This run uses the IHP SG13G2 PDK with a modified .lib file. The gates' delay, capacitance and power values were changed, so the results differ from those of the original IHP SG13G2. The other PDK files (.lef, .gds, wire RC) are unchanged.

## src/rtl/pi_screen_pkg.sv

```systemverilog
// Shared definitions for the pi digit screen path: blank code, default
// geometry and the row-fetch state encoding.
package pi_screen_pkg;

   localparam logic [3:0]  PI_BLANK_DIGIT = 4'hF;
   localparam int unsigned PI_N           = 17;
   localparam int unsigned PI_COLS        = 80;

   typedef enum logic [1:0] {
      IDLE,
      SETTLE,
      CAPTURE,
      DONE
   } fetch_state_e;

endpackage

```

## src/rtl/pi_row_buf.sv

```systemverilog
// Ping-pong row buffer: two halves of COLS 4-bit digits. The writer always
// targets the back half; the renderer reads the front half through a
// registered port. Each half carries a valid flag; an invalid front reads
// as blank.
module pi_row_buf
   import pi_screen_pkg::*;
#(
   parameter int unsigned COLS  = PI_COLS,
   parameter int unsigned COL_W = $clog2(COLS)
) (
   input  logic             clk,
   input  logic             rst,
   input  logic             wr_en,
   input  logic [COL_W-1:0] wr_col,
   input  logic [3:0]       wr_data,
   input  logic             toggle,
   input  logic             set_back_valid,
   input  logic [COL_W-1:0] rd_col,
   output logic [3:0]       rd_digit
);

   localparam logic [COL_W-1:0] LAST_COL = COL_W'(COLS - 1);

   logic [3:0] mem_q [2][COLS];
   logic       front_q, front_d;
   logic [1:0] valid_q, valid_d;
   logic [3:0] rd_digit_q, rd_digit_d;
   logic       back;

   assign back = ~front_q;

   // Front select and per-half valid flags; a toggle hands the old front
   // back to the writer, so it is invalidated on the way out.
   always_comb begin
      front_d = front_q;
      valid_d = valid_q;
      if (set_back_valid) begin
         valid_d[back] = 1'b1;
      end
      if (toggle) begin
         front_d          = ~front_q;
         valid_d[front_q] = 1'b0;
      end
   end

   // Registered read of the front half; out-of-row columns read blank.
   always_comb begin
      rd_digit_d = PI_BLANK_DIGIT;
      if (valid_q[front_q] && (rd_col <= LAST_COL)) begin
         rd_digit_d = mem_q[front_q][rd_col];
      end
   end

   // Digit storage is left uncleared; validity is tracked by the flags.
   always_ff @(posedge clk) begin
      if (wr_en) begin
         mem_q[back][wr_col] <= wr_data;
      end
   end

   // Control state with synchronous reset.
   always_ff @(posedge clk) begin
      if (rst) begin
         front_q    <= 1'b0;
         valid_q    <= '0;
         rd_digit_q <= PI_BLANK_DIGIT;
      end else begin
         front_q    <= front_d;
         valid_q    <= valid_d;
         rd_digit_q <= rd_digit_d;
      end
   end

   assign rd_digit = rd_digit_q;

endmodule

```

## src/rtl/pi_row_fetch.sv

```systemverilog
// Row prefetcher for the pi digit screen. Walks pi_index across one text
// row, holds each index until pi_get_digit has settled, and writes the
// digit into the back half of a ping-pong buffer read by the renderer.
// Optional: define PI_ROW_FETCH_UNDERRUN_CNT_EN to add a saturating
// underrun_cnt output counting swaps that arrive before a row is ready.
module pi_row_fetch
   import pi_screen_pkg::*;
#(
   parameter int unsigned N         = PI_N,
   parameter int unsigned COLS      = PI_COLS,
   parameter int unsigned COL_W     = $clog2(COLS),
   parameter int unsigned HOLD      = 12,
   parameter int unsigned MAX_INDEX = 100000
) (
   input  logic             clk,
   input  logic             rst,
   input  logic             row_req,
   input  logic [N-1:0]     row_first,
   output logic [N-1:0]     pi_index,
   input  logic [3:0]       pi_digit,
   output logic             busy,
   output logic             row_ready,
   input  logic             swap,
   input  logic [COL_W-1:0] rd_col,
   output logic [3:0]       rd_digit
`ifdef PI_ROW_FETCH_UNDERRUN_CNT_EN
   ,
   output logic [15:0]      underrun_cnt
`endif
);

   localparam int unsigned      HC_W      = (HOLD > 1) ? $clog2(HOLD) : 1;
   localparam logic [HC_W-1:0]  HOLD_LAST = HC_W'(HOLD - 1);
   localparam logic [COL_W-1:0] LAST_COL  = COL_W'(COLS - 1);
   localparam logic [N:0]       MAX_IDX   = (N + 1)'(MAX_INDEX);

   fetch_state_e     state_q, state_d;
   logic [N-1:0]     base_q, base_d;
   logic [COL_W-1:0] col_q, col_d;
   logic [HC_W-1:0]  hold_q, hold_d;
   logic [N-1:0]     pi_index_q, pi_index_d;
   logic             busy_q, busy_d;
   logic             row_ready_q, row_ready_d;

   logic [N:0]       sum_w;
   logic [N-1:0]     next_index;
   logic             in_range;
   logic             swap_take;
   logic             advance;

   logic             wr_en;
   logic [COL_W-1:0] wr_col;
   logic [3:0]       wr_data;
   logic             buf_set_valid;

   // Extra carry bit so an index past 2^N lands out of range instead of
   // wrapping back to a low, stored index.
   assign sum_w      = {1'b0, base_q} + (N + 1)'(col_q);
   assign next_index = sum_w[N-1:0] + N'(1);
   assign in_range   = (sum_w < MAX_IDX);
   assign swap_take  = swap && row_ready_q;

   // Next-state logic. A swap taken in IDLE frees the back half in the same
   // cycle, so a coincident row_req is accepted into it.
   always_comb begin
      state_d       = state_q;
      base_d        = base_q;
      col_d         = col_q;
      hold_d        = hold_q;
      pi_index_d    = pi_index_q;
      busy_d        = busy_q;
      row_ready_d   = row_ready_q;
      wr_en         = 1'b0;
      wr_col        = col_q;
      wr_data       = pi_digit;
      buf_set_valid = 1'b0;
      advance       = 1'b0;

      if (swap_take) begin
         row_ready_d = 1'b0;
      end

      case (state_q)
         IDLE: begin
            if (row_req && (!row_ready_q || swap_take)) begin
               base_d     = row_first;
               col_d      = '0;
               hold_d     = '0;
               pi_index_d = row_first;
               busy_d     = 1'b1;
               state_d    = SETTLE;
            end
         end
         SETTLE: begin
            if (!in_range) begin
               wr_en   = 1'b1;
               wr_data = PI_BLANK_DIGIT;
               advance = 1'b1;
            end else if (hold_q == HOLD_LAST) begin
               hold_d  = '0;
               state_d = CAPTURE;
            end else begin
               hold_d = hold_q + HC_W'(1);
            end
         end
         CAPTURE: begin
            wr_en   = 1'b1;
            advance = 1'b1;
         end
         DONE: begin
            row_ready_d   = 1'b1;
            buf_set_valid = 1'b1;
            state_d       = IDLE;
         end
         default: begin
            state_d = IDLE;
         end
      endcase

      // Column step shared by the blank fast path and the normal capture.
      if (advance) begin
         if (col_q == LAST_COL) begin
            busy_d  = 1'b0;
            state_d = DONE;
         end else begin
            col_d      = col_q + COL_W'(1);
            hold_d     = '0;
            pi_index_d = next_index;
            state_d    = SETTLE;
         end
      end
   end

   // FSM and registered outputs.
   always_ff @(posedge clk) begin
      if (rst) begin
         state_q     <= IDLE;
         base_q      <= '0;
         col_q       <= '0;
         hold_q      <= '0;
         pi_index_q  <= '0;
         busy_q      <= 1'b0;
         row_ready_q <= 1'b0;
      end else begin
         state_q     <= state_d;
         base_q      <= base_d;
         col_q       <= col_d;
         hold_q      <= hold_d;
         pi_index_q  <= pi_index_d;
         busy_q      <= busy_d;
         row_ready_q <= row_ready_d;
      end
   end

`ifdef PI_ROW_FETCH_UNDERRUN_CNT_EN
   logic [15:0] underrun_q, underrun_d;

   // Count swaps that find no completed row, saturating at all-ones.
   always_comb begin
      underrun_d = underrun_q;
      if (swap && !row_ready_q && (underrun_q != '1)) begin
         underrun_d = underrun_q + 16'd1;
      end
   end

   // Underrun counter register.
   always_ff @(posedge clk) begin
      if (rst) begin
         underrun_q <= '0;
      end else begin
         underrun_q <= underrun_d;
      end
   end

   assign underrun_cnt = underrun_q;
`endif

   pi_row_buf #(
      .COLS  (COLS),
      .COL_W (COL_W)
   ) u_buf (
      .clk            (clk),
      .rst            (rst),
      .wr_en          (wr_en),
      .wr_col         (wr_col),
      .wr_data        (wr_data),
      .toggle         (swap_take),
      .set_back_valid (buf_set_valid),
      .rd_col         (rd_col),
      .rd_digit       (rd_digit)
   );

   assign pi_index  = pi_index_q;
   assign busy      = busy_q;
   assign row_ready = row_ready_q;

endmodule

```

## config.mk

```make
export PLATFORM = ihp-sg13g2
export DESIGN_NAME = pi_row_fetch
export DESIGN_NICKNAME = d
export VERILOG_FILES = /design/src/rtl/pi_screen_pkg.sv /design/src/rtl/pi_row_buf.sv /design/src/rtl/pi_row_fetch.sv
export SDC_FILE = /design/constraint.sdc
export NUM_CORES = 1
export LEC_CHECK = 0
export BUFFER_PORTS_ARGS = -buffer_cell sg13g2_buf_2
export CORE_ASPECT_RATIO = 0.9
export CORE_MARGIN = 20
export CORE_UTILIZATION = 30
export DETAILED_ROUTE_END_ITERATION = 10
export LIB_FILES = /design/modified/sg13g2_stdcell_typ_1p20V_25C.lib
export PLACE_DENSITY_LB_ADDON = 0.12
export SYNTH_ARGS = -nofsm -noshare
export SYNTH_HDL_FRONTEND = slang
export SYNTH_HIERARCHICAL = 1
export SYNTH_SLANG_ARGS = --single-unit
```

## constraint.sdc

```tcl
create_clock -name clk -period 3.9 [get_ports clk]
set_input_delay 0 -clock clk [delete_from_list [all_inputs] [get_ports clk]]
set_output_delay 0 -clock clk [all_outputs]
set_load 0.005 [all_outputs]
```

## ihp-sg13g2_excerpts/config.mk

```make
# From ihp-sg13g2/config.mk (excerpt)
# A value set with ?= is a default, which the design's own settings replace.
export DONT_USE_CELLS += \
sg13g2_lgcp_1 \
sg13g2_sighold \
sg13g2_slgcp_1 \
sg13g2_dfrbp_2
export CORE_MARGIN ?= 17.5
export PLACE_DENSITY ?= 0.65
export MIN_ROUTING_LAYER    ?= Metal2
export MAX_ROUTING_LAYER    ?= Metal5
```

## ihp-sg13g2_excerpts/tech.lef

```lef
# From ihp-sg13g2/lef/sg13g2_tech.lef (excerpt)
LAYER Metal1
  TYPE ROUTING ;
  DIRECTION HORIZONTAL ;
  PITCH 0.42 ;
  WIDTH 0.16 ;
END Metal1
LAYER Metal2
  TYPE ROUTING ;
  DIRECTION VERTICAL ;
  PITCH 0.48 ;
  WIDTH 0.20 ;
END Metal2
LAYER Metal3
  TYPE ROUTING ;
  DIRECTION HORIZONTAL ;
  PITCH 0.42 ;
  WIDTH 0.20 ;
END Metal3
LAYER Metal4
  TYPE ROUTING ;
  DIRECTION VERTICAL ;
  PITCH 0.48 ;
  WIDTH 0.20 ;
END Metal4
LAYER Metal5
  TYPE ROUTING ;
  DIRECTION HORIZONTAL ;
  PITCH 0.42 ;
  WIDTH 0.20 ;
END Metal5
# From ihp-sg13g2/lef/sg13g2_stdcell.lef (excerpt)
SITE CoreSite
  CLASS CORE ;
  SIZE 0.48 BY 3.78 ;
END CoreSite
```

## ihp-sg13g2_excerpts/setRC.tcl

```tcl
# From ihp-sg13g2/setRC.tcl (excerpt)
# kohm/um and pF/um, for estimates until the routed wires are extracted.
set_layer_rc -layer Metal2 -resistance 2.53519E-03 -capacitance 1.69121E-04
set_layer_rc -layer Metal3 -resistance 1.54329E-03 -capacitance 1.82832E-04
set_layer_rc -layer Metal4 -resistance 6.31424E-04 -capacitance 1.66454E-04
set_layer_rc -layer Metal5 -resistance 6.84051E-04 -capacitance 8.57431E-05
set_wire_rc -signal -resistance 2.07259E-03 -capacitance 1.73072E-04
set_wire_rc -clock -resistance 2.48603E-03 -capacitance 1.44812E-04
```

## ihp-sg13g2_excerpts/modified/cells.lib

```liberty
/* modified .lib: these are not the original PDK's values */
/* An excerpt, not the whole library; the values are the modified ones that the flow read. Cells:
   for some kinds of gate, the type with the most total area after synthesis of the first run. It
   also covers part of the worst setup path after layout of the first run. Delay tables are given
   for some arcs of that path, cut to the rows and columns near its slews and loads. Of an arc's
   conditions, only those that set its delay on the path are kept. Further tables are examples, with
   their first few index points only. Other cells, attributes and tables are omitted. */
/* /design/modified/sg13g2_stdcell_typ_1p20V_25C.lib (modified) */
library (sg13g2_stdcell_typ_1p20V_25C) {
  delay_model : table_lookup;
  capacitive_load_unit (1,pf);
  leakage_power_unit : "1pW";
  time_unit : "1ns";
  voltage_unit : "1V";
  nom_voltage : 1.2;
  power_lut_template (POWER_7x7ds1) {
    variable_1 : input_transition_time;
    variable_2 : total_output_net_capacitance;
  }
  lu_table_template (TIMING_DELAY_7x7ds1) {
    variable_1 : input_net_transition;
    variable_2 : total_output_net_capacitance;
  }
  power_lut_template (passive_POWER_7x1ds1) {
    variable_1 : input_transition_time;
  }
  cell (sg13g2_a21oi_1) {
    area : 9.072;
    cell_leakage_power : 105.319;
    pin (Y) {
      direction : "output";
      function : "!((A1*A2)+B1)";
      max_capacitance : 0.3;
    }
    pin (A1) {
      direction : "input";
      capacitance : 0.00301392;
      rise_capacitance : 0.00298592;
      fall_capacitance : 0.00304192;
    }
    pin (A2) {
      direction : "input";
      capacitance : 0.00304949;
      rise_capacitance : 0.00309582;
      fall_capacitance : 0.00300316;
    }
    pin (B1) {
      direction : "input";
      capacitance : 0.00287829;
      rise_capacitance : 0.0029488;
      fall_capacitance : 0.00280779;
    }
  }
  cell (sg13g2_a22oi_1) {
    area : 10.8486;
    pin (Y) {
      direction : "output";
      function : "!((A1*A2)+(B1*B2))";
      max_capacitance : 0.3;
      timing () {
        related_pin : "B1";
        timing_sense : negative_unate;
        timing_type : combinational;
        when : "(A1 * !A2)";
        cell_fall (TIMING_DELAY_7x7ds1) {
          index_1 ("0.0966, 0.174, 0.3294");
          index_2 ("0.001, 0.0234");
          values ( \
            "0.0676769, 0.176566", \
            "0.0839796, 0.20941", \
            "0.106031, 0.263229" \
          );
        }
      }
    }
    pin (A1) {
      direction : "input";
      capacitance : 0.00310361;
      rise_capacitance : 0.00308057;
      fall_capacitance : 0.00312665;
    }
    pin (A2) {
      direction : "input";
      capacitance : 0.00309569;
      rise_capacitance : 0.00314706;
      fall_capacitance : 0.00304433;
    }
    pin (B1) {
      direction : "input";
      capacitance : 0.00303787;
      rise_capacitance : 0.00317505;
      fall_capacitance : 0.0029007;
    }
    pin (B2) {
      direction : "input";
      capacitance : 0.00301539;
      rise_capacitance : 0.00307879;
      fall_capacitance : 0.002952;
    }
  }
  cell (sg13g2_and2_1) {
    area : 9.072;
    cell_leakage_power : 116.969;
    pin (X) {
      direction : "output";
      function : "(A*B)";
      max_capacitance : 0.3;
      timing () {
        related_pin : "A";
        timing_sense : positive_unate;
        timing_type : combinational;
        cell_rise (TIMING_DELAY_7x7ds1) {
          index_1 ("0.0966, 0.174, 0.3294");
          index_2 ("0.001, 0.0234, 0.039");
          values ( \
            "0.164474, 0.280969, 0.353826", \
            "0.19975, 0.317626, 0.39086", \
            "0.249608, 0.372355, 0.44518" \
          );
        }
      }
    }
    pin (A) {
      direction : "input";
      capacitance : 0.00226288;
      rise_capacitance : 0.00226449;
      fall_capacitance : 0.00226126;
    }
    pin (B) {
      direction : "input";
      capacitance : 0.00225715;
      rise_capacitance : 0.00230465;
      fall_capacitance : 0.00220964;
    }
  }
  cell (sg13g2_buf_2) {
    area : 9.072;
    cell_leakage_power : 165.206;
    pin (X) {
      direction : "output";
      function : "A";
      max_capacitance : 0.6;
      timing () {
        related_pin : "A";
        timing_sense : positive_unate;
        timing_type : combinational;
        cell_fall (TIMING_DELAY_7x7ds1) {
          index_1 ("0.0186, 0.0966");
          index_2 ("0.001, 0.0468");
          values ( \
            "0.0659315, 0.132373", \
            "0.105115, 0.172961" \
          );
        }
      }
    }
    pin (A) {
      direction : "input";
      capacitance : 0.0024883;
      rise_capacitance : 0.00252985;
      fall_capacitance : 0.00244674;
    }
  }
  cell (sg13g2_dfrbpq_1) {
    area : 48.9888;
    cell_leakage_power : 566.673;
    pin (Q) {
      direction : "output";
      function : "IQ";
      max_capacitance : 0.3;
    }
    pin (CLK) {
      direction : "input";
      capacitance : 0.00299125;
      rise_capacitance : 0.0032069;
      fall_capacitance : 0.00273967;
      internal_power () {
        rise_power (passive_POWER_7x1ds1) {
          index_1 ("0.0186, 0.0966");
          values ( \
            "0.0130352, 0.0125794" \
          );
        }
      }
    }
    pin (D) {
      direction : "input";
      capacitance : 0.00153319;
      rise_capacitance : 0.00152229;
      fall_capacitance : 0.0015441;
    }
    pin (RESET_B) {
      direction : "input";
      capacitance : 0.00549359;
      rise_capacitance : 0.00550432;
      fall_capacitance : 0.00548465;
    }
    ff (IQ,IQN) {
      clear : "RESET_B'";
      clocked_on : "CLK";
      next_state : "D";
    }
  }
  cell (sg13g2_dfrbpq_2) {
    area : 50.8032;
    pin (Q) {
      direction : "output";
      function : "IQ";
      max_capacitance : 0.6;
      timing () {
        related_pin : "CLK";
        timing_sense : non_unate;
        timing_type : rising_edge;
        cell_rise (TIMING_DELAY_7x7ds1) {
          index_1 ("0.0186, 0.0966, 0.174");
          index_2 ("0.001, 0.0468");
          values ( \
            "0.298113, 0.425856", \
            "0.36495, 0.492677", \
            "0.410673, 0.538372" \
          );
        }
      }
    }
    pin (CLK) {
      direction : "input";
      capacitance : 0.00300138;
      rise_capacitance : 0.0032174;
      fall_capacitance : 0.00274937;
    }
    pin (D) {
      direction : "input";
      capacitance : 0.00153714;
      rise_capacitance : 0.0015264;
      fall_capacitance : 0.0015479;
    }
    pin (RESET_B) {
      direction : "input";
      capacitance : 0.00554118;
      rise_capacitance : 0.00555237;
      fall_capacitance : 0.00553186;
    }
    ff (IQ,IQN) {
      clear : "RESET_B'";
      clocked_on : "CLK";
      next_state : "D";
    }
  }
  cell (sg13g2_inv_1) {
    area : 5.4432;
    cell_leakage_power : 48.5125;
    pin (Y) {
      direction : "output";
      function : "!(A)";
      max_capacitance : 0.3;
    }
    pin (A) {
      direction : "input";
      capacitance : 0.00286745;
      rise_capacitance : 0.0029192;
      fall_capacitance : 0.00281571;
    }
  }
  cell (sg13g2_inv_4) {
    area : 10.8864;
    pin (Y) {
      direction : "output";
      function : "!(A)";
      max_capacitance : 1.2;
      timing () {
        related_pin : "A";
        timing_sense : negative_unate;
        timing_type : combinational;
        cell_rise (TIMING_DELAY_7x7ds1) {
          index_1 ("0.0966, 0.174, 0.3294");
          index_2 ("0.001, 0.0936, 0.156");
          values ( \
            "0.0469097, 0.191504, 0.259584", \
            "0.0573361, 0.242113, 0.318376", \
            "0.0693913, 0.320411, 0.416467" \
          );
        }
      }
    }
    pin (A) {
      direction : "input";
      capacitance : 0.0112211;
      rise_capacitance : 0.0114223;
      fall_capacitance : 0.0110198;
    }
  }
  cell (sg13g2_mux2_1) {
    area : 18.144;
    cell_leakage_power : 204.461;
    pin (X) {
      direction : "output";
      function : "(!S*A0)+(S*A1)";
      max_capacitance : 0.3;
      timing () {
        related_pin : "S";
        timing_sense : negative_unate;
        timing_type : combinational;
        when : "(A0 * !A1)";
        cell_rise (TIMING_DELAY_7x7ds1) {
          index_1 ("0.174, 0.3294");
          index_2 ("0.001, 0.0234");
          values ( \
            "0.291666, 0.410896", \
            "0.342225, 0.461565" \
          );
        }
      }
      internal_power () {
        related_pin : "S";
        rise_power (POWER_7x7ds1) {
          index_1 ("0.0186, 0.0966");
          index_2 ("0.001, 0.0234");
          values ( \
            "0.0115275, 0.0120109", \
            "0.0114115, 0.0118703" \
          );
        }
      }
    }
    pin (A0) {
      direction : "input";
      capacitance : 0.00272494;
      rise_capacitance : 0.00276655;
      fall_capacitance : 0.00268332;
    }
    pin (A1) {
      direction : "input";
      capacitance : 0.00282692;
      rise_capacitance : 0.00286836;
      fall_capacitance : 0.00278547;
    }
    pin (S) {
      direction : "input";
      capacitance : 0.0049493;
      rise_capacitance : 0.00499466;
      fall_capacitance : 0.00490395;
    }
  }
  cell (sg13g2_nand2_1) {
    area : 7.2576;
    cell_leakage_power : 90.1826;
    pin (Y) {
      direction : "output";
      function : "!(A*B)";
      max_capacitance : 0.3;
    }
    pin (A) {
      direction : "input";
      capacitance : 0.00279935;
      rise_capacitance : 0.00283981;
      fall_capacitance : 0.00275889;
    }
    pin (B) {
      direction : "input";
      capacitance : 0.00288878;
      rise_capacitance : 0.00300315;
      fall_capacitance : 0.00277439;
    }
  }
  cell (sg13g2_nand2_2) {
    area : 10.8864;
    pin (Y) {
      direction : "output";
      function : "!(A*B)";
      max_capacitance : 0.6;
      timing () {
        related_pin : "A";
        timing_sense : negative_unate;
        timing_type : combinational;
        cell_fall (TIMING_DELAY_7x7ds1) {
          index_1 ("0.0966, 0.174, 0.3294, 0.6408");
          index_2 ("0.001, 0.0468");
          values ( \
            "0.058397, 0.203862", \
            "0.0725513, 0.247012", \
            "0.0916026, 0.3149", \
            "0.119209, 0.416077" \
          );
        }
      }
    }
    pin (A) {
      direction : "input";
      capacitance : 0.00542387;
      rise_capacitance : 0.00551369;
      fall_capacitance : 0.00533406;
    }
    pin (B) {
      direction : "input";
      capacitance : 0.00554174;
      rise_capacitance : 0.00577374;
      fall_capacitance : 0.00530973;
    }
  }
  cell (sg13g2_nor2_1) {
    area : 7.2576;
    cell_leakage_power : 60.5342;
    pin (Y) {
      direction : "output";
      function : "!(A+B)";
      max_capacitance : 0.3;
      internal_power () {
        related_pin : "B";
        rise_power (POWER_7x7ds1) {
          index_1 ("0.0186, 0.0966, 0.174");
          index_2 ("0.001, 0.0234");
          values ( \
            "0.00201821, 0.00239569", \
            "0.00194284, 0.00216684", \
            "0.00208206, 0.00214686" \
          );
        }
      }
    }
    pin (A) {
      direction : "input";
      capacitance : 0.00228051;
      rise_capacitance : 0.00225914;
      fall_capacitance : 0.00230189;
    }
    pin (B) {
      direction : "input";
      capacitance : 0.00218929;
      rise_capacitance : 0.00224458;
      fall_capacitance : 0.00213401;
    }
  }
  cell (sg13g2_nor2b_2) {
    area : 12.7008;
    pin (Y) {
      direction : "output";
      function : "!(A+!B_N)";
      max_capacitance : 0.6;
      timing () {
        related_pin : "B_N";
        timing_sense : positive_unate;
        timing_type : combinational;
        cell_rise (TIMING_DELAY_7x7ds1) {
          index_1 ("0.0186, 0.0966");
          index_2 ("0.001, 0.0468");
          values ( \
            "0.109195, 0.297435", \
            "0.162052, 0.350457" \
          );
        }
      }
    }
    pin (A) {
      direction : "input";
      capacitance : 0.00425374;
      rise_capacitance : 0.00437098;
      fall_capacitance : 0.0041365;
    }
    pin (B_N) {
      direction : "input";
      capacitance : 0.00201035;
      rise_capacitance : 0.00204376;
      fall_capacitance : 0.00197694;
    }
  }
  cell (sg13g2_o21ai_1) {
    area : 9.072;
    cell_leakage_power : 127.906;
    pin (Y) {
      direction : "output";
      function : "!((A1+A2)*B1)";
      max_capacitance : 0.3;
      timing () {
        related_pin : "B1";
        timing_sense : negative_unate;
        timing_type : combinational;
        when : "(!A1 * A2)";
        cell_rise (TIMING_DELAY_7x7ds1) {
          index_1 ("0.0186, 0.0966");
          index_2 ("0.001, 0.0234");
          values ( \
            "0.030143, 0.119442", \
            "0.0574908, 0.169344" \
          );
        }
      }
    }
    pin (A1) {
      direction : "input";
      capacitance : 0.00364127;
      rise_capacitance : 0.00374131;
      fall_capacitance : 0.00354123;
    }
    pin (A2) {
      direction : "input";
      capacitance : 0.00360785;
      rise_capacitance : 0.00380974;
      fall_capacitance : 0.00340595;
    }
    pin (B1) {
      direction : "input";
      capacitance : 0.0034664;
      rise_capacitance : 0.00356359;
      fall_capacitance : 0.00336921;
    }
  }
  cell (sg13g2_or4_1) {
    area : 14.5152;
    cell_leakage_power : 148.931;
    pin (X) {
      direction : "output";
      function : "(A+B+C+D)";
      max_capacitance : 0.3;
      timing () {
        related_pin : "A";
        timing_sense : positive_unate;
        timing_type : combinational;
        cell_rise (TIMING_DELAY_7x7ds1) {
          index_1 ("0.0186, 0.0966, 0.174");
          index_2 ("0.001, 0.0234, 0.039");
          values ( \
            "0.0722785, 0.146794, 0.194072", \
            "0.118374, 0.192726, 0.24002", \
            "0.150227, 0.225901, 0.273022" \
          );
        }
      }
    }
    pin (A) {
      direction : "input";
      capacitance : 0.00292427;
      rise_capacitance : 0.00293915;
      fall_capacitance : 0.00290939;
    }
    pin (B) {
      direction : "input";
      capacitance : 0.00282178;
      rise_capacitance : 0.00286144;
      fall_capacitance : 0.00278213;
    }
    pin (C) {
      direction : "input";
      capacitance : 0.00278476;
      rise_capacitance : 0.00284237;
      fall_capacitance : 0.00272716;
    }
    pin (D) {
      direction : "input";
      capacitance : 0.00269199;
      rise_capacitance : 0.00280982;
      fall_capacitance : 0.00257415;
    }
  }
  cell (sg13g2_tiehi) {
    area : 7.2576;
    cell_leakage_power : 44.1302;
    pin (L_HI) {
      direction : "output";
      function : "1";
    }
  }
  cell (sg13g2_xnor2_1) {
    area : 14.5152;
    cell_leakage_power : 196.715;
    pin (Y) {
      direction : "output";
      function : "!(A^B)";
      max_capacitance : 0.3;
      timing () {
        related_pin : "A";
        timing_sense : non_unate;
        timing_type : combinational;
        cell_rise (TIMING_DELAY_7x7ds1) {
          index_1 ("0.0186, 0.0966");
          index_2 ("0.001, 0.0234");
          values ( \
            "0.0723468, 0.247932", \
            "0.108977, 0.290715" \
          );
        }
      }
    }
    pin (A) {
      direction : "input";
      capacitance : 0.0062964;
      rise_capacitance : 0.00633358;
      fall_capacitance : 0.00625923;
    }
    pin (B) {
      direction : "input";
      capacitance : 0.00569891;
      rise_capacitance : 0.00572276;
      fall_capacitance : 0.00567505;
    }
  }
}
```

# results with the modified .lib
Use of the excerpt's cells after synthesis of the first run --
Cells by type:
- dfrbpq_1 | count 697, total area 34145.2 µm²
- mux2_1 | count 679, total area 12319.8 µm²
- nor2_1 | count 172, total area 1248.3 µm²
- buf_2 | count 137, total area 1242.9 µm²
- nand2_1 | count 109, total area 791.1 µm²
- a21oi_1 | count 63, total area 571.5 µm²
- o21ai_1 | count 49, total area 444.5 µm²
- nand2_2 | count 33, total area 359.3 µm²
- xnor2_1 | count 22, total area 319.3 µm²
- a22oi_1 | count 25, total area 271.2 µm²
- and2_1 | count 26, total area 235.9 µm²
- inv_1 | count 21, total area 114.3 µm²
- or4_1 | count 6, total area 87.1 µm²
- nor2b_2 | count 2, total area 25.4 µm²
- inv_4 | count 2, total area 21.8 µm²
- tiehi | count 2, total area 14.5 µm²
- other types (27) | count 565, total area 11240.2 µm²
- all cells | count 2610, total area 63452.3 µm²

Slew, load and delay along the final worst setup path of the first run --
Loads are pin plus wire capacitance. Wire resistance can move a delay away from a plain table lookup.
Start of the path: path type register -> register, clock arrival at the launching flip-flop 0.3749 ns
Arcs:
- dfrbpq_2 | timing arc CLK -> Q, edges rise -> rise, wire delay to the input 0.0000 ns, slew at the input 0.0276 ns, load 0.0317 pF, cell delay 0.3911 ns
- a22oi_1 | timing arc B1 -> Y, edges rise -> fall, wire delay to the input 0.0005 ns, slew at the input 0.1337 ns, load 0.0120 pF, cell delay 0.1329 ns
- o21ai_1 | timing arc A1 -> Y, edges fall -> rise, wire delay to the input 0.0002 ns, slew at the input 0.1046 ns, load 0.0213 pF, cell delay 0.2802 ns
- o21ai_1 | timing arc A1 -> Y, edges rise -> fall, wire delay to the input 0.0002 ns, slew at the input 0.2743 ns, load 0.0050 pF, cell delay 0.1466 ns
- buf_2 | timing arc A -> X, edges fall -> fall, wire delay to the input 0.0000 ns, slew at the input 0.0888 ns, load 0.0212 pF, cell delay 0.1308 ns
- a21oi_2 | timing arc A1 -> Y, edges fall -> rise, wire delay to the input 0.0005 ns, slew at the input 0.0494 ns, load 0.0062 pF, cell delay 0.0709 ns
- mux2_1 | timing arc S -> X, edges rise -> fall, wire delay to the input 0.0001 ns, slew at the input 0.0630 ns, load 0.0052 pF, cell delay 0.2926 ns
- o21ai_1 | timing arc B1 -> Y, edges fall -> rise, wire delay to the input 0.0000 ns, slew at the input 0.0758 ns, load 0.0162 pF, cell delay 0.1220 ns
- a21oi_2 | timing arc A1 -> Y, edges rise -> fall, wire delay to the input 0.0002 ns, slew at the input 0.2191 ns, load 0.0158 pF, cell delay 0.1386 ns
- inv_4 | timing arc A -> Y, edges fall -> rise, wire delay to the input 0.0002 ns, slew at the input 0.0969 ns, load 0.0242 pF, cell delay 0.0829 ns
- nor2b_2 | timing arc B_N -> Y, edges rise -> rise, wire delay to the input 0.0009 ns, slew at the input 0.0661 ns, load 0.0070 pF, cell delay 0.1660 ns
- nor2b_2 | timing arc B_N -> Y, edges rise -> rise, wire delay to the input 0.0000 ns, slew at the input 0.0897 ns, load 0.0148 pF, cell delay 0.2142 ns
- and2_1 | timing arc A -> X, edges rise -> rise, wire delay to the input 0.0002 ns, slew at the input 0.1254 ns, load 0.0234 pF, cell delay 0.2945 ns
- buf_4 | timing arc A -> X, edges rise -> rise, wire delay to the input 0.0002 ns, slew at the input 0.1749 ns, load 0.0686 pF, cell delay 0.2149 ns
- buf_2 | timing arc A -> X, edges rise -> rise, wire delay to the input 0.0006 ns, slew at the input 0.0934 ns, load 0.0930 pF, cell delay 0.2418 ns
- nand2_2 | timing arc A -> Y, edges rise -> fall, wire delay to the input 0.0084 ns, slew at the input 0.2112 ns, load 0.0350 pF, cell delay 0.2150 ns
- mux2_1 | timing arc S -> X, edges fall -> rise, wire delay to the input 0.0007 ns, slew at the input 0.2212 ns, load 0.0040 pF, cell delay 0.3228 ns
At the end point: arrival 3.8458 ns, data required time 4.0728 ns, slack 0.2270 ns

# results with the modified .lib
==> results.md, run 1 <==
- The worst hold path endpoint is state_q[1]$_SDFFE_PP0P_.
- For the final routed database, the setup TNS stands at 0 ns.
- The synthesized netlist occupies a cell area of 63450 um^2.
- Setup violations remaining at the end of the flow were counted as 0.
- The critical path in this run is classified as register to register.
- The number of antenna violations at the first check in global routing is 2.
- Measured against its own limit, the worst slew margin works out to 0.6787.
- The wire length of the first global-routing pass is 202300 um.
- After routing the design area is 73370 um^2.
- The minimum clock period is between 3 and 4 ns.
- The first detailed-routing pass took 4 iterations.
- Clock-pin slew was measured on the worst setup and hold paths at 0.03 ns.
- Along the worst path, the maximum fanout reaches 7.
- The worst ir drop on vdd is 4441 uV.
- The width of the chip is 524.8 um.
- Buffers placed on the I/O ports in this run total 54.
- The total count of hold-check failures in the final report is 0.
- After detailed routing, the total wire length is 142000 um.
- The worst setup path is captured at a register.
- The flow ran to the end, but the final reports show violations.
- The clock drives 697 sinks.
- The number of global-route vias before repair is about 24000.
- On the final layout, the worst clock skew is 0.02706 ns.
- The top achievable clock speed is 0.2723 GHz.
- The sum of overflow across all layers after global routing is 0.
- The number of fill cells in the layout is 12860.
- In the post-route analysis, the smallest setup slack over all paths is about 0.23 ns.
- The congestion estimate from routability-driven global placement came to 0.4663.
- The count of nets left with antenna violations after detail routing is 0.
- The number of standard cells after synthesis is 2610.
- Detailed placement ended at an HPWL of 108700 um.
- The detailed-route vias per instance is 5.955.
- The number of clock buffers added by TritonCTS is 105.
- The worst setup path is launched from a register.
- The power density over the cells is 258.5 nW/um^2.
- The count of inserted antenna diode cells is 0.
- The number of synthesized register bits is ~700.
- The number of max-fanout violations in the final report is 1.
- The clock latency on the worst-skew pair is 0.40 ns.
- The top-level I/O count is 55.
- The min-delay analysis places its worst path in the category input pin to register.
- The inserted tap cell count is 0.
- The number of nets in the finished design is 3543.
- For this run, design rule violations remaining after detail routing come to 0.
- The number of cells on the worst reg-to-reg path is 16.
- The global-route usage over all layers is 0.07265.
- The detailed router placed 20960 vias in this run.
- The number of slew-limit violations in the final report was 0.
- The die footprint is 250000 um^2.
- Dividing the detail-routed wire length by the instance count gives around 40 um.
- The minimum setup slack among reg-to-reg paths is 0.23 ns.
- Prior to clock tree synthesis, the placed netlist has a worst setup slack of between 0.07 and 0.08 ns.
- The final reports fail on max-fanout violations.
- The worst endpoint data arrival time is 3.85 ns.
- Along the worst hold path, the cell count comes to 4.
- In this run the critical register-to-register path is captured at u_buf/mem_q[1][173]$_DFFE_PP_.
- The ratio of cells with drive above 1 in the final layout is 0.08411.
- For the pin with the worst max-slew slack, the measured transition is around 0.8 ns.
- In this run the most critical hold path is launched from swap.
- In this run the critical register-to-register path is launched from col_q[1]$_SDFF_PP0_.
- The part of the Yosys area used for sequential elements is 0.5381.
- In this run the deepest clock path goes through 3 buffers.
- The endpoint required time on the critical path is slightly above 4 ns.
- The clock tree from TritonCTS is built.
- For this block, the initial DRC count from the detailed router was 742.
- The die height is 476.3 um.
- The total placed instance area is 67720 um^2.
- The number of synthesis warnings is 4.
- The core outline area is 208700 um^2.
- For this run, the share of the core covered by cells in the final layout is 0.3515.
- For this design the static power due to leakage is 6935 nW.
- The ratio of final minimum period to clock period is 0.9418.
- From synthesis to final layout, the design area changed by 15.63%.
- The cell at the root of the clock tree is sg13g2_buf_16.
- The number of maximum-capacitance constraint violations is 0.
- The synthesized area per cell is between 20 and 25 um^2.
- The H-tree was split into 4 levels.
- Entering global routing, the biggest net connects 17 pins.
- The floorplan has roughly 110 rows.
- The initial cell density of the core is 0.3040.
- The count of unique library cells instantiated by Yosys is 43.
## flip-flops by register name (all words and copies together), names as in the netlist, named ones only
register and cells:
hold_q 4, u_buf/mem_q 640, pi_index 17, state_q 2
u_buf/rd_digit 4, base_q 17, col_q 7, u_buf/front_q 1
busy 1, row_ready 1, u_buf/valid_q 2
## synth_stat cells, drive strengths merged
| cell type | instances | area share |
|---|---|---|
| dfrbpq | 697 | 0.54 |
| mux2 | 679 | 0.19 |
| buf | 340 | 0.063 |
| nor2 | 181 | 0.021 |
| mux4 | 167 | 0.10 |
| nand2 | 142 | 0.018 |
| a21oi | 65 | 0.0095 |
| o21ai | 49 | 0.0070 |
| nor2b | 33 | 0.0048 |
| nand2b | 30 | 0.0043 |
| nand3 | 29 | 0.0041 |
| and2 | 26 | 0.0037 |
| a22oi | 25 | 0.0043 |
| inv | 24 | 0.0023 |
| nor3 | 24 | 0.0039 |
| xnor2 | 22 | 0.0050 |
| nor4 | 13 | 0.0031 |
| nand4 | 10 | 0.0017 |
| a221oi | 9 | 0.0021 |
| or2 | 9 | 0.0013 |
| and3 | 8 | 0.0016 |
| and4 | 7 | 0.0016 |
| or4 | 6 | 0.0014 |
| a21o | 5 | 0.0010 |
| xor2 | 5 | 0.0011 |
| nand3b | 2 | 0.00040 |
| tiehi | 2 | 0.00023 |
| or3 | 1 | 0.00020 |
## layout make-up
cell class	instances	area, um^2	area share
inverter	24	143.3	0.001954
multi-input combinational	1547	25160	0.3429
clock inverter	1	5.443	0.00007419
timing repair buffer	439	3683	0.05020
clock buffer	114	5171	0.07048
sequential	697	34150	0.4654
tie	697	5059	0.06895
## cells in the final DEF (no fill, tap or decap), types with 20 or more instances in the layout
master,count
sg13g2_tiehi,697
sg13g2_dfrbpq_1,695
sg13g2_mux2_1,679
sg13g2_buf_1,308
sg13g2_mux4_1,167
sg13g2_nor2_1,163
sg13g2_buf_16,114
sg13g2_nand2_1,109
sg13g2_buf_2,96
sg13g2_a21oi_1,63
sg13g2_o21ai_1,49
sg13g2_nand2_2,33
sg13g2_nor2b_1,31
sg13g2_nand2b_1,30
sg13g2_nand3_1,29
sg13g2_and2_1,26
sg13g2_a22oi_1,25
sg13g2_dlygate4sd3_1,23
sg13g2_inv_1,22
sg13g2_xnor2_1,22
sg13g2_nor3_1,20
## worst max-delay path by stage
| stage | startpoint | end | slack, ns | depth (start not counted) |
|---|---|---|---|---|
| global route | col_q[0]$_SDFF_PP0_ | u_buf/mem_q[1][280]$_DFFE_PP_ | -0.009 | 15 |
| global placement | col_q[5]$_SDFF_PP0_ | u_buf/mem_q[0][47]$_DFFE_PP_ | 0.09 | 14 |
| finish | col_q[1]$_SDFF_PP0_ | u_buf/mem_q[1][173]$_DFFE_PP_ | 0.23 | 16 |
| floorplan | col_q[5]$_SDFF_PP0_ | u_buf/mem_q[0][300]$_DFFE_PP_ | 0.63 | 16 |
| detailed placement | col_q[1]$_SDFF_PP0_ | u_buf/mem_q[0][102]$_DFFE_PP_ | 0.08 | 14 |
| CTS | col_q[1]$_SDFF_PP0_ | u_buf/mem_q[0][100]$_DFFE_PP_ | 0.07 | 14 |
## metrics by stage
step                      std cells  hold WS, ns  power, mW
after floorplan                3305       0.1478      11.76
after global placement         3375       0.2403      11.92
after detailed placement       3375       0.2423      11.92
after CTS                      3512      0.02872      19.05
after global routing           3519      0.03048      19.39
final                          3519       0.1448      18.97
## layer usage
| metal | wire length (um) | GRT usage |
|---|---|---|
| Metal2 | 71540 | 0.1610 |
| Metal5 | 0 | 0 |
| Metal4 | 750 | 0 |
| Metal3 | 69670 | 0.1316 |
## power by group
| group | internal (mW) | switching (mW) | total, mW |
|---|---|---|---|
| combinational | 0.286 | 0.354 | 0.641 |
| clock | 4.83 | 2.28 | 7.12 |
| sequential | 11.2 | 0.0145 | 11.2 |
| total | 16.3 | 2.65 | 19.0 |
## kinds of logic after synthesis
logic type / synth area share
compound gates: 0.02380
xor+xnor: 0.006176
buf+inv: 0.06568
flops: 0.5381
mux: 0.2944
other cells: 0.0002288
simple gates: 0.07154
## critical path, stage by stage (launching register included)
cell,delay (ns)
sg13g2_dfrbpq_2,0.39
sg13g2_a22oi_1,0.13
sg13g2_o21ai_1,0.28
sg13g2_o21ai_1,0.15
sg13g2_buf_2,0.13
sg13g2_a21oi_2,0.07
sg13g2_mux2_1,0.29
sg13g2_o21ai_1,0.12
sg13g2_a21oi_2,0.14
sg13g2_inv_4,0.08
sg13g2_nor2b_2,0.17
sg13g2_nor2b_2,0.21
sg13g2_and2_1,0.29
sg13g2_buf_4,0.21
sg13g2_buf_2,0.24
sg13g2_nand2_2,0.21
sg13g2_mux2_1,0.32
## what timing repair did
action,in CTS,in global routing
gates resized for setup,0,14
setup buffers,0,6
hold buffers,22,1
endpoints found under the setup margin,0,208
hold endpoints to repair,36,1
Power figures use the tool's default switching activity.
==> inputs of run 2 (changes only) <==
--- a/config.mk
+++ b/config.mk
@@ -6,9 +6,10 @@
 export NUM_CORES = 1
 export LEC_CHECK = 0
 export BUFFER_PORTS_ARGS = -buffer_cell sg13g2_buf_2
+export CAP_MARGIN = 20
 export CORE_ASPECT_RATIO = 0.9
 export CORE_MARGIN = 20
-export CORE_UTILIZATION = 30
+export CORE_UTILIZATION = 62
 export DETAILED_ROUTE_END_ITERATION = 10
 export LIB_FILES = /design/modified/sg13g2_stdcell_typ_1p20V_25C.lib
 export PLACE_DENSITY_LB_ADDON = 0.12
# results with the modified .lib
==> run 2 against run 1 <==
Compared with the run above: the flow still finishes with violations (max-fanout violations); register-to-register slack worse by 0.11 ns; non-clock buffer count down 78; combinational power down 2%; die area down 48%; first-iteration DRC count up 42%; via count up 3.6%; sequential cell count unchanged; critical endpoint is now u_buf/mem_q[0][40]$_DFFE_PP_; highest routed layer is now Metal5.
==> results.md, run 2 (same netlist as run 1, synthesis figures left out) <==
- Outcome: finished with violations (unchanged).
- Violated checks: max-fanout violations (unchanged).
- The power density over the cells is 258.0 nW/um^2 (was 258.5 nW/um^2).
- The total power of the final layout came to 18.85 mW (was 18.97 mW).
- The cell at the root of the clock tree is sg13g2_buf_16 (unchanged).
- The internal power consumption was 16.31 mW (about the same).
- The static leakage came to 1882 nW (was 6935 nW).
- The endpoint required time on the critical path was 4.04 ns (was 4.07 ns).
- The wire length of the first global-routing pass is 183300 um (was 202300 um).
- The register name with the most flops is u_buf/mem_q (unchanged).
- The inserted tap cell count is 0 (unchanged).
- Most frequent cells in the layout: sg13g2_dfrbpq_1, sg13g2_tiehi, sg13g2_mux2_1 (was sg13g2_tiehi, sg13g2_dfrbpq_1, sg13g2_mux2_1).
- The number of remaining DRC errors was 0 (unchanged).
- The combinational share of power is 0.033 (was 0.034).
- The number of slew-limit violations in the final report is 0 (unchanged).
- The signed area change from the synthesized netlist to the final layout is 15.14% (was 15.63%).
- The actual slew at the worst max-slew pin was 0.8841 ns (was 0.8057 ns).
- The final estimated routing congestion in global placement is 0.4974 (was 0.4663).
- The flip-flop count of the largest register after layout is 640 (unchanged).
- The clock network fraction of design power is 0.372 (was 0.376).
- The number of max-fanout violations in the final report came to 1 (unchanged).
- The width of the chip is 377.2 um (was 524.8 um).
- The count of nets left with antenna violations after detail routing is 0 (unchanged).
- The worst hold path endpoint is u_buf/mem_q[0][134]$_DFFE_PP_ (was state_q[1]$_SDFFE_PP0P_).
- The clock sink total was 697 (unchanged).
- The wire length per cell is 35.93 um (was 40.34 um).
- The total count of hold-check failures in the final report was 0 (unchanged).
- The number of instances on the worst hold path is 4 (unchanged).
- The number of nets in the finished design is 3465 (was 3543).
- The worst endpoint data arrival time is 3.92 ns (was 3.85 ns).
- The worst ir drop on vdd is 5186 uV (was 4441 uV).
- The number of global-route vias before repair was 23370 (was 23680).
- The global-route usage over all layers is 0.1231 (was 0.07265).
- The ratio of final minimum period to clock period is 0.9697 (was 0.9418).
- The CTS buffer count is 105 (unchanged).
- The clock latency on the worst-skew pair came to 0.37 ns (was 0.40 ns).
- The site row count is 79 (was 114).
- The total via count in the routed design came to 21720 (was 20960).
- The remaining max-slew budget at the tightest pin is 0.6474 (was 0.6787).
- The sum of overflow across all layers after global routing was 0 (unchanged).
- The total placed instance area was 67230 um^2 (was 67720 um^2).
- Setup repair after global routing could not meet its margin everywhere.
- The number of antenna violations at the first check in global routing is 0 (was 2).
- The minimum clock period is 3.782 ns (was 3.673 ns).
- The die height came to 343.5 um (was 476.3 um).
- The sequential fraction of design power was 0.594 (was 0.591).
- The count of placed standard cells in the final layout, fillers left out was 3441 (was 3519).
- The cell count of the worst reg-to-reg path came to 14 (was 16).
- The largest net degree at the start of global routing is 17 (unchanged).
- The core outline area was 100600 um^2 (was 208700 um^2).
- The minimum setup slack among reg-to-reg paths came to 0.12 ns (was 0.23 ns).
- The startpoint type of the worst setup path is a register (unchanged).
- The die footprint is 129600 um^2 (was 250000 um^2).
- The maximum clock path buffer count was 3 (unchanged).
- The total half-perimeter wirelength after legalization and detailed placement was 93400 um (was 108700 um).
- The detailed-route vias per instance came to 6.312 (was 5.955).
- The kind of capture point of the worst setup path is a register (unchanged).
- The classification of the worst setup path is register to register (unchanged).
- The hold slack was 0.2326 ns (was 0.1448 ns).
- The number of maximum-capacitance constraint violations is 0 (unchanged).
- The number of H-tree branching levels came to 4 (unchanged).
- The top-level I/O count came to 55 (unchanged).
- The instance count after placement with tap cells included is 3302 (was 3375).
- The setup clock skew after layout came to 0.007729 ns (was 0.02706 ns).
- The initial cell density of the core is 0.6306 (was 0.3040).
- The setup-violating endpoint count in the final report came to 0 (unchanged).
- The final wirelength is 123600 um (was 142000 um).
- The worst flop-to-flop path startpoint is base_q[2]$_SDFFE_PP0P_ (was col_q[1]$_SDFF_PP0_).
- The detailed router's first-iteration violation count is 1057 (was 742).
- The clock tree from TritonCTS is built (unchanged).
- The total net switching power was 2.539 mW (was 2.652 mW).
- The critical hold path startpoint is pi_digit[2] (was swap).
- The switching share of total power is 0.1347 (was 0.1398).
- The sum of negative setup slack came to 0 ns (unchanged).
- The end of the worst register-to-register path is u_buf/mem_q[0][40]$_DFFE_PP_ (was u_buf/mem_q[1][173]$_DFFE_PP_).
- The number of detailed-route iterations in the first pass was 4 (unchanged).
- The count of inserted antenna diode cells is 0 (unchanged).
- The count of buffers from port buffering is 54 (unchanged).
- The top achievable clock speed came to 0.2644 GHz (was 0.2723 GHz).
- The summed area of non-filler cells in the final layout is 73060 um^2 (was 73370 um^2).
- The type of the tightest min-delay check is input pin to register (unchanged).
- The clock-pin slew on the worst setup and hold paths is 0.03 ns (about the same).
- The ratio of cells with drive above 1 in the final layout is 0.1023 (was 0.08411).
- The critical-path maximum fanout is 8 (was 7).
-- run 2: metal layers --
metal	track usage	share of wire	wire length, um	up-vias
Metal1	-	-	-	10930
Metal2	0.2967	0.52	64640	10310
Metal3	0.2022	0.45	55510	482
Metal4	0.003040	0.028	3473	6
Metal5	0	0.000081	10	-
-- run 2: per-stage QoR --
stage | worst slack, ns | util
2_1_floorplan | 0.6316 | -
3_3_place_gp | 0.1237 | 0.6681
3_5_place_dp | 0.02954 | 0.6681
4_1_cts | 0.02983 | 0.7232
5_1_grt | -0.1260 | 0.7261
6_report | 0.1184 | 0.7261
-- run 2: how the worst max path moves through the flow --
stage / start / to / slack (ns)
floorplan: col_q[5]$_SDFF_PP0_ / u_buf/mem_q[0][300]$_DFFE_PP_ / 0.63
global placement: col_q[0]$_SDFF_PP0_ / u_buf/mem_q[0][0]$_DFFE_PP_ / 0.12
detailed placement: base_q[5]$_SDFFE_PP0P_ / u_buf/mem_q[0][0]$_DFFE_PP_ / 0.03
CTS: base_q[2]$_SDFFE_PP0P_ / u_buf/mem_q[0][288]$_DFFE_PP_ / 0.03
global route: base_q[2]$_SDFFE_PP0P_ / u_buf/mem_q[0][8]$_DFFE_PP_ / -0.13
finish: base_q[2]$_SDFFE_PP0P_ / u_buf/mem_q[0][40]$_DFFE_PP_ / 0.12
-- run 2: area by class of cell --
type | instances | area (um^2)
sequential | 697 | 34150
fill | 4016 | 27560
inverter | 24 | 143.3
multi-input combinational | 1547 | 25390
tie | 697 | 5059
timing repair buffer | 361 | 3144
clock inverter | 1 | 5.443
clock buffer | 114 | 5171
-- run 2: critical path, cell delays in order, from the launching register on --
cell             delay (ns)
sg13g2_dfrbpq_1        0.44
sg13g2_nor2_2          0.19
sg13g2_o21ai_1         0.28
sg13g2_o21ai_1         0.23
sg13g2_a21oi_2         0.11
sg13g2_mux2_1          0.30
sg13g2_o21ai_1         0.12
sg13g2_a21oi_2         0.14
sg13g2_inv_4           0.08
sg13g2_nand2_1         0.07
sg13g2_nor2_1          0.23
sg13g2_nand3_1         0.22
sg13g2_buf_2           0.28
sg13g2_nor2_1          0.43
sg13g2_mux2_1          0.43
-- run 2: power by group through the flow --
| stage | sequential [mW] | clock, mW | combinational, mW |
|---|---|---|---|
| floorplan | 11.3 | 0 | 0.469 |
| global placement | 11.3 | 0 | 0.586 |
| finish | 11.2 | 7.02 | 0.631 |
| global route | 11.2 | 7.27 | 0.677 |
| CTS | 11.2 | 7.03 | 0.610 |
| detailed placement | 11.3 | 0 | 0.593 |
-- run 2: what timing repair did --
action | 4_1_cts | 5_1_grt
setup buffers | 0 | 2
resized for setup | 1 | 75
setup endpoints to repair | 1 | 359
hold buffers | 22 | 0
pin swaps | 0 | 5
endpoints found under the hold margin | 34 | 0
==> inputs of run 3 (changes only) <==
--- a/config.mk
+++ b/config.mk
@@ -5,6 +5,7 @@
 export SDC_FILE = /design/constraint.sdc
 export NUM_CORES = 1
 export LEC_CHECK = 0
+export ABC_AREA = 1
 export BUFFER_PORTS_ARGS = -buffer_cell sg13g2_buf_2
 export CAP_MARGIN = 20
 export CORE_ASPECT_RATIO = 0.9
# results with the modified .lib
==> run 3 against run 2 <==
Compared with the run above: highest routed layer unchanged; register-to-register slack better by 0.14 ns; first-iteration DRC count up 73%; largest cell class unchanged; worst hold slack worse by 0.13 ns; total power down 3.4%; critical path depth up 10; count of clock-buffer cells in the layout unchanged; the flow still finishes with violations (max-fanout violations); die area up 5.5%; critical path type unchanged; area after synthesis up 6.2%; largest power group unchanged.
==> results.md, run 3 <==
- Most frequent cells in the layout: sg13g2_nand2_1, sg13g2_o21ai_1, sg13g2_dfrbpq_1, sg13g2_tiehi, sg13g2_a21oi_1 (was sg13g2_dfrbpq_1, sg13g2_tiehi, sg13g2_mux2_1).
- The maximum clock path buffer count was 3 (unchanged).
- The type of the tightest min-delay check is input pin to register (unchanged).
- The total half-perimeter wirelength after legalization and detailed placement was 102100 um (was 93400 um).
- The ratio of final minimum period to clock period is 0.9330 (was 0.9697).
- The number of fill cells in the layout is 5110 (was 4016).
- The startpoint type of the worst setup path is a register (unchanged).
- The detailed router's first-iteration violation count is 1826 (was 1057).
- The number of remaining DRC errors was 0 (unchanged).
- The remaining max-slew budget at the tightest pin was 0.6745 (was 0.6474).
- The synthesized area per cell is 15.40 um^2 (was 24.31 um^2).
- The mux share of post-synthesis cell area is 0 (was 0.2944).
- The setup slack of the critical path after layout is 0.2615 ns (was 0.1184 ns).
- The count of unique library cells instantiated by Yosys is 34 (was 43).
- The cell at the root of the clock tree is sg13g2_buf_16 (unchanged).
- The initial cell density of the core is 0.6265 (was 0.6306).
- The number of antenna violations at the first check in global routing is 0 (unchanged).
- The wire length per cell was 25.56 um (was 35.93 um).
- The count of buffers from port buffering is 54 (unchanged).
- The post-layout utilization of the core is 0.7160 (was 0.7261).
- The worst endpoint data arrival time came to 3.75 ns (was 3.92 ns).
- The number of synthesis warnings is 4 (unchanged).
- The endpoint required time on the critical path is 4.01 ns (was 4.04 ns).
- The worst ir drop on vdd is 11780 uV (was 5186 uV).
- The signed area change from the synthesized netlist to the final layout is 14.29% (was 15.14%).
- The clock-pin slew on the worst setup and hold paths is 0.03 ns (about the same).
- The critical-path maximum fanout is 8 (unchanged).
- The count of nets left with antenna violations after detail routing is 0 (unchanged).
- The count of inserted antenna diode cells was 0 (unchanged).
- The number of standard cells after synthesis is 4376 (was 2610).
- The number of nets in the finished design is 5404 (was 3465).
- The top achievable clock speed is 0.2748 GHz (was 0.2644 GHz).
- The total count of hold-check failures in the final report was 0 (unchanged).
- The clock latency on the worst-skew pair is 0.37 ns (about the same).
- The parity-gate share of the synthesized area counting xor and xnor cells came to 0.003446 (was 0.006176).
- The inserted tap cell count is 0 (unchanged).
- The ratio of cells with drive above 1 in the final layout is 0.08160 (was 0.1023).
- The kind of capture point of the worst setup path is a register (unchanged).
- The classification of the worst setup path is register to register (unchanged).
- The sum of overflow across all layers after global routing was 0 (unchanged).
- The final wirelength is 137500 um (was 123600 um).
- The cell accounting for the most synthesized area is sg13g2_dfrbpq_1 (unchanged).
- The number of synthesized register bits came to 697 (unchanged).
- The number of H-tree branching levels is 4 (unchanged).
- The total power of the final layout was 18.20 mW (was 18.85 mW).
- The setup-violating endpoint count in the final report is 0 (unchanged).
- Outcome: finished with violations (unchanged).
- The largest net degree at the start of global routing came to 17 (unchanged).
- The die height is 352.8 um (was 343.5 um).
- The worst setup slack before clock tree synthesis is -0.1394 ns (was 0.02954 ns).
- The clock tree from TritonCTS was built (unchanged).
- The global-route usage over all layers is 0.1287 (was 0.1231).
- The total placed instance area is 70170 um^2 (was 67230 um^2).
- The core outline area came to 107600 um^2 (was 100600 um^2).
- Violated checks: max-fanout violations (unchanged).
- The clock sink total is 697 (unchanged).
- The site row count is 82 (was 79).
- The share of synthesized cell area in and, or, nand and nor gates is 0.1845 (was 0.07154).
- The power density over the cells came to 236.3 nW/um^2 (was 258.0 nW/um^2).
- The part of the Yosys area used for sequential elements is 0.5067 (was 0.5381).
- The number of slew-limit violations in the final report is 0 (unchanged).
- Top cell types by occurrence after synthesis: sg13g2_nand2_1, sg13g2_o21ai_1, sg13g2_dfrbpq_1 (was sg13g2_dfrbpq_1, sg13g2_mux2_1, sg13g2_nor2_1).
- The top-level I/O count came to 55 (unchanged).
- The final estimated routing congestion in global placement was 0.4733 (was 0.4974).
- The minimum clock period was 3.639 ns (was 3.782 ns).
- The total via count in the routed design is 31590 (was 21720).
- The setup clock skew after layout is 0.01152 ns (was 0.007729 ns).
- The post-synthesis compound-gate area fraction is 0.1884 (was 0.02380).
- The detailed-route vias per instance came to 5.872 (was 6.312).
- The number of maximum-capacitance constraint violations is 0 (unchanged).
- The summed area of non-filler cells in the final layout is 77020 um^2 (was 73060 um^2).
- The width of the chip is 387.5 um (was 377.2 um).
- The register name with the most flops is u_buf/mem_q (unchanged).
- The die footprint is 136700 um^2 (was 129600 um^2).
- The combined flip-flop and latch cell area is 34150 um^2 (unchanged).
- The most frequent standard cell in the layout excluding fill and tap cells is sg13g2_nand2_1.
- The flip-flop count of the largest register after layout is 640 (unchanged).
- The wire length of the first global-routing pass was 209600 um (was 183300 um).
- The instance count after placement with tap cells included was 5156 (was 3302).
- The footprint of the multi-input gates is 25530 um^2 (was 25390 um^2).
- The number of detailed-route iterations in the first pass was 5 (was 4).
- The most frequently used cell type in the post-synthesis netlist is sg13g2_nand2_1 (was sg13g2_dfrbpq_1).
- Leading cell types by total area after synthesis: sg13g2_dfrbpq_1, sg13g2_nand2_1, sg13g2_o21ai_1, sg13g2_a21oi_1, sg13g2_nand3_1 (was sg13g2_dfrbpq_1, sg13g2_mux2_1, sg13g2_mux4_1, sg13g2_nor2_1, sg13g2_buf_2).
- RSZ-0062 raised after global routing: true (unchanged).
- The CTS buffer count came to 105 (unchanged).
- The fraction of synthesized cell area taken by the top area cell type is 0.5067 (was 0.5381).
- The dominant combinational cell family by area after synthesis is compound AO/OA/AOI/OAI gates (was multiplexers).
- The actual slew at the worst max-slew pin is 0.8161 ns (was 0.8841 ns).
- The number of global-route vias before repair is 30600 (was 23370).
- The number of max-fanout violations in the final report is 1 (unchanged).
- The static leakage is 2107 nW (was 1882 nW).
- The count of placed standard cells in the final layout, fillers left out came to 5380 (was 3441).
- The commonest register cell after synthesis is sg13g2_dfrbpq_1 (unchanged).
- The mapped cell area came to 67390 um^2 (was 63450 um^2).
## run 3: cell count changes after synthesis, moves of 167 or more
cell / change
sg13g2_mux4_1: -167
sg13g2_o21ai_1: +817
sg13g2_inv_1: +227
sg13g2_a21oi_1: +428
sg13g2_mux2_1: -679
sg13g2_nand2_1: +975
sg13g2_nand3_1: +184
## run 3: layer usage
metal / vias up / GRT usage / routed length [um]
Metal1: 16220 / - / -
Metal5: - / 0 / 34
Metal2: 14420 / 0.3063 / 68310
Metal4: 5 / 0.003188 / 6642
Metal3: 950 / 0.2143 / 62540
## run 3: critical path: stages, from the launching register on
cell and delay (ns):
sg13g2_dfrbpq_1 0.37, sg13g2_nand2b_2 0.16, sg13g2_nand3_1 0.14, sg13g2_nand2_2 0.08, sg13g2_nand2_2 0.07, sg13g2_nand2_1 0.05, sg13g2_nand3_1 0.10, sg13g2_a21oi_2 0.14
sg13g2_nand2_2 0.10, sg13g2_nor2b_2 0.11, sg13g2_nand3_1 0.20, sg13g2_nor2_2 0.16, sg13g2_inv_1 0.09, sg13g2_nor2_2 0.09, sg13g2_inv_1 0.08, sg13g2_nand2_2 0.07
sg13g2_nand2_2 0.07, sg13g2_nand2_2 0.08, sg13g2_nand2b_2 0.14, sg13g2_nor3_2 0.23, sg13g2_inv_4 0.08, sg13g2_buf_4 0.15, sg13g2_nor2_1 0.20, sg13g2_nand2_2 0.24
sg13g2_o21ai_1 0.17
## run 3: area by class of cell
type                    instances  share of cell area
clock buffers                 114             0.06714
clock inverters                 1          0.00007067
inverters                     269             0.02050
multi-input cells            2978              0.3315
flip-flops and latches        697              0.4433
tie cells                     697             0.06568
repair buffers                624             0.07176
## run 3: repair_timing
item                                   CTS  global route
endpoints found under the hold margin   39             0
hold buffers                            19             0
pin swaps                               15            10
setup endpoints to repair              210           643
gates resized for setup                 17            49
setup buffers                           26            64
gates cloned                             0             0
## run 3: power breakdown
group	internal, mW	switching (mW)
sequential	10.4	0.0286
combinational	0.227	0.515
clock	4.83	2.19
## run 3: cells by family after synthesis
logic type,count (synthesis)
and+or+nand+nor,1575
AOI/OAI and AO/OA,1387
buffers and inverters,699
DFF,697
xor gates and xnor gates,16
other,2
## run 3: path summary, 6_finish.rpt
kind | depth (start not counted) | slack [ns] | from | to
setup / recovery | 24 | 0.26 | base_q[2]$_SDFFE_PP0P_ | u_buf/mem_q[1][182]$_DFFE_PP_
hold / removal | 4 | 0.10 | rd_col[6] | u_buf/rd_digit[1]$_SDFF_PP1_
setup reg to reg | 24 | 0.26 | base_q[2]$_SDFFE_PP0P_ | u_buf/mem_q[1][182]$_DFFE_PP_
hold reg to reg | 2 | 0.47 | u_buf/mem_q[0][267]$_DFFE_PP_ | u_buf/mem_q[0][267]$_DFFE_PP_
## run 3: metrics by stage
stage | TNS, ns | hold slack, ns
after global placement | 0 | 0.2528
final | 0 | 0.1014
after global routing | -0.7358 | 0.09713
after CTS | -0.03437 | 0.03099
after detailed placement | -5.002 | 0.2552
after floorplan | 0 | 0.08148
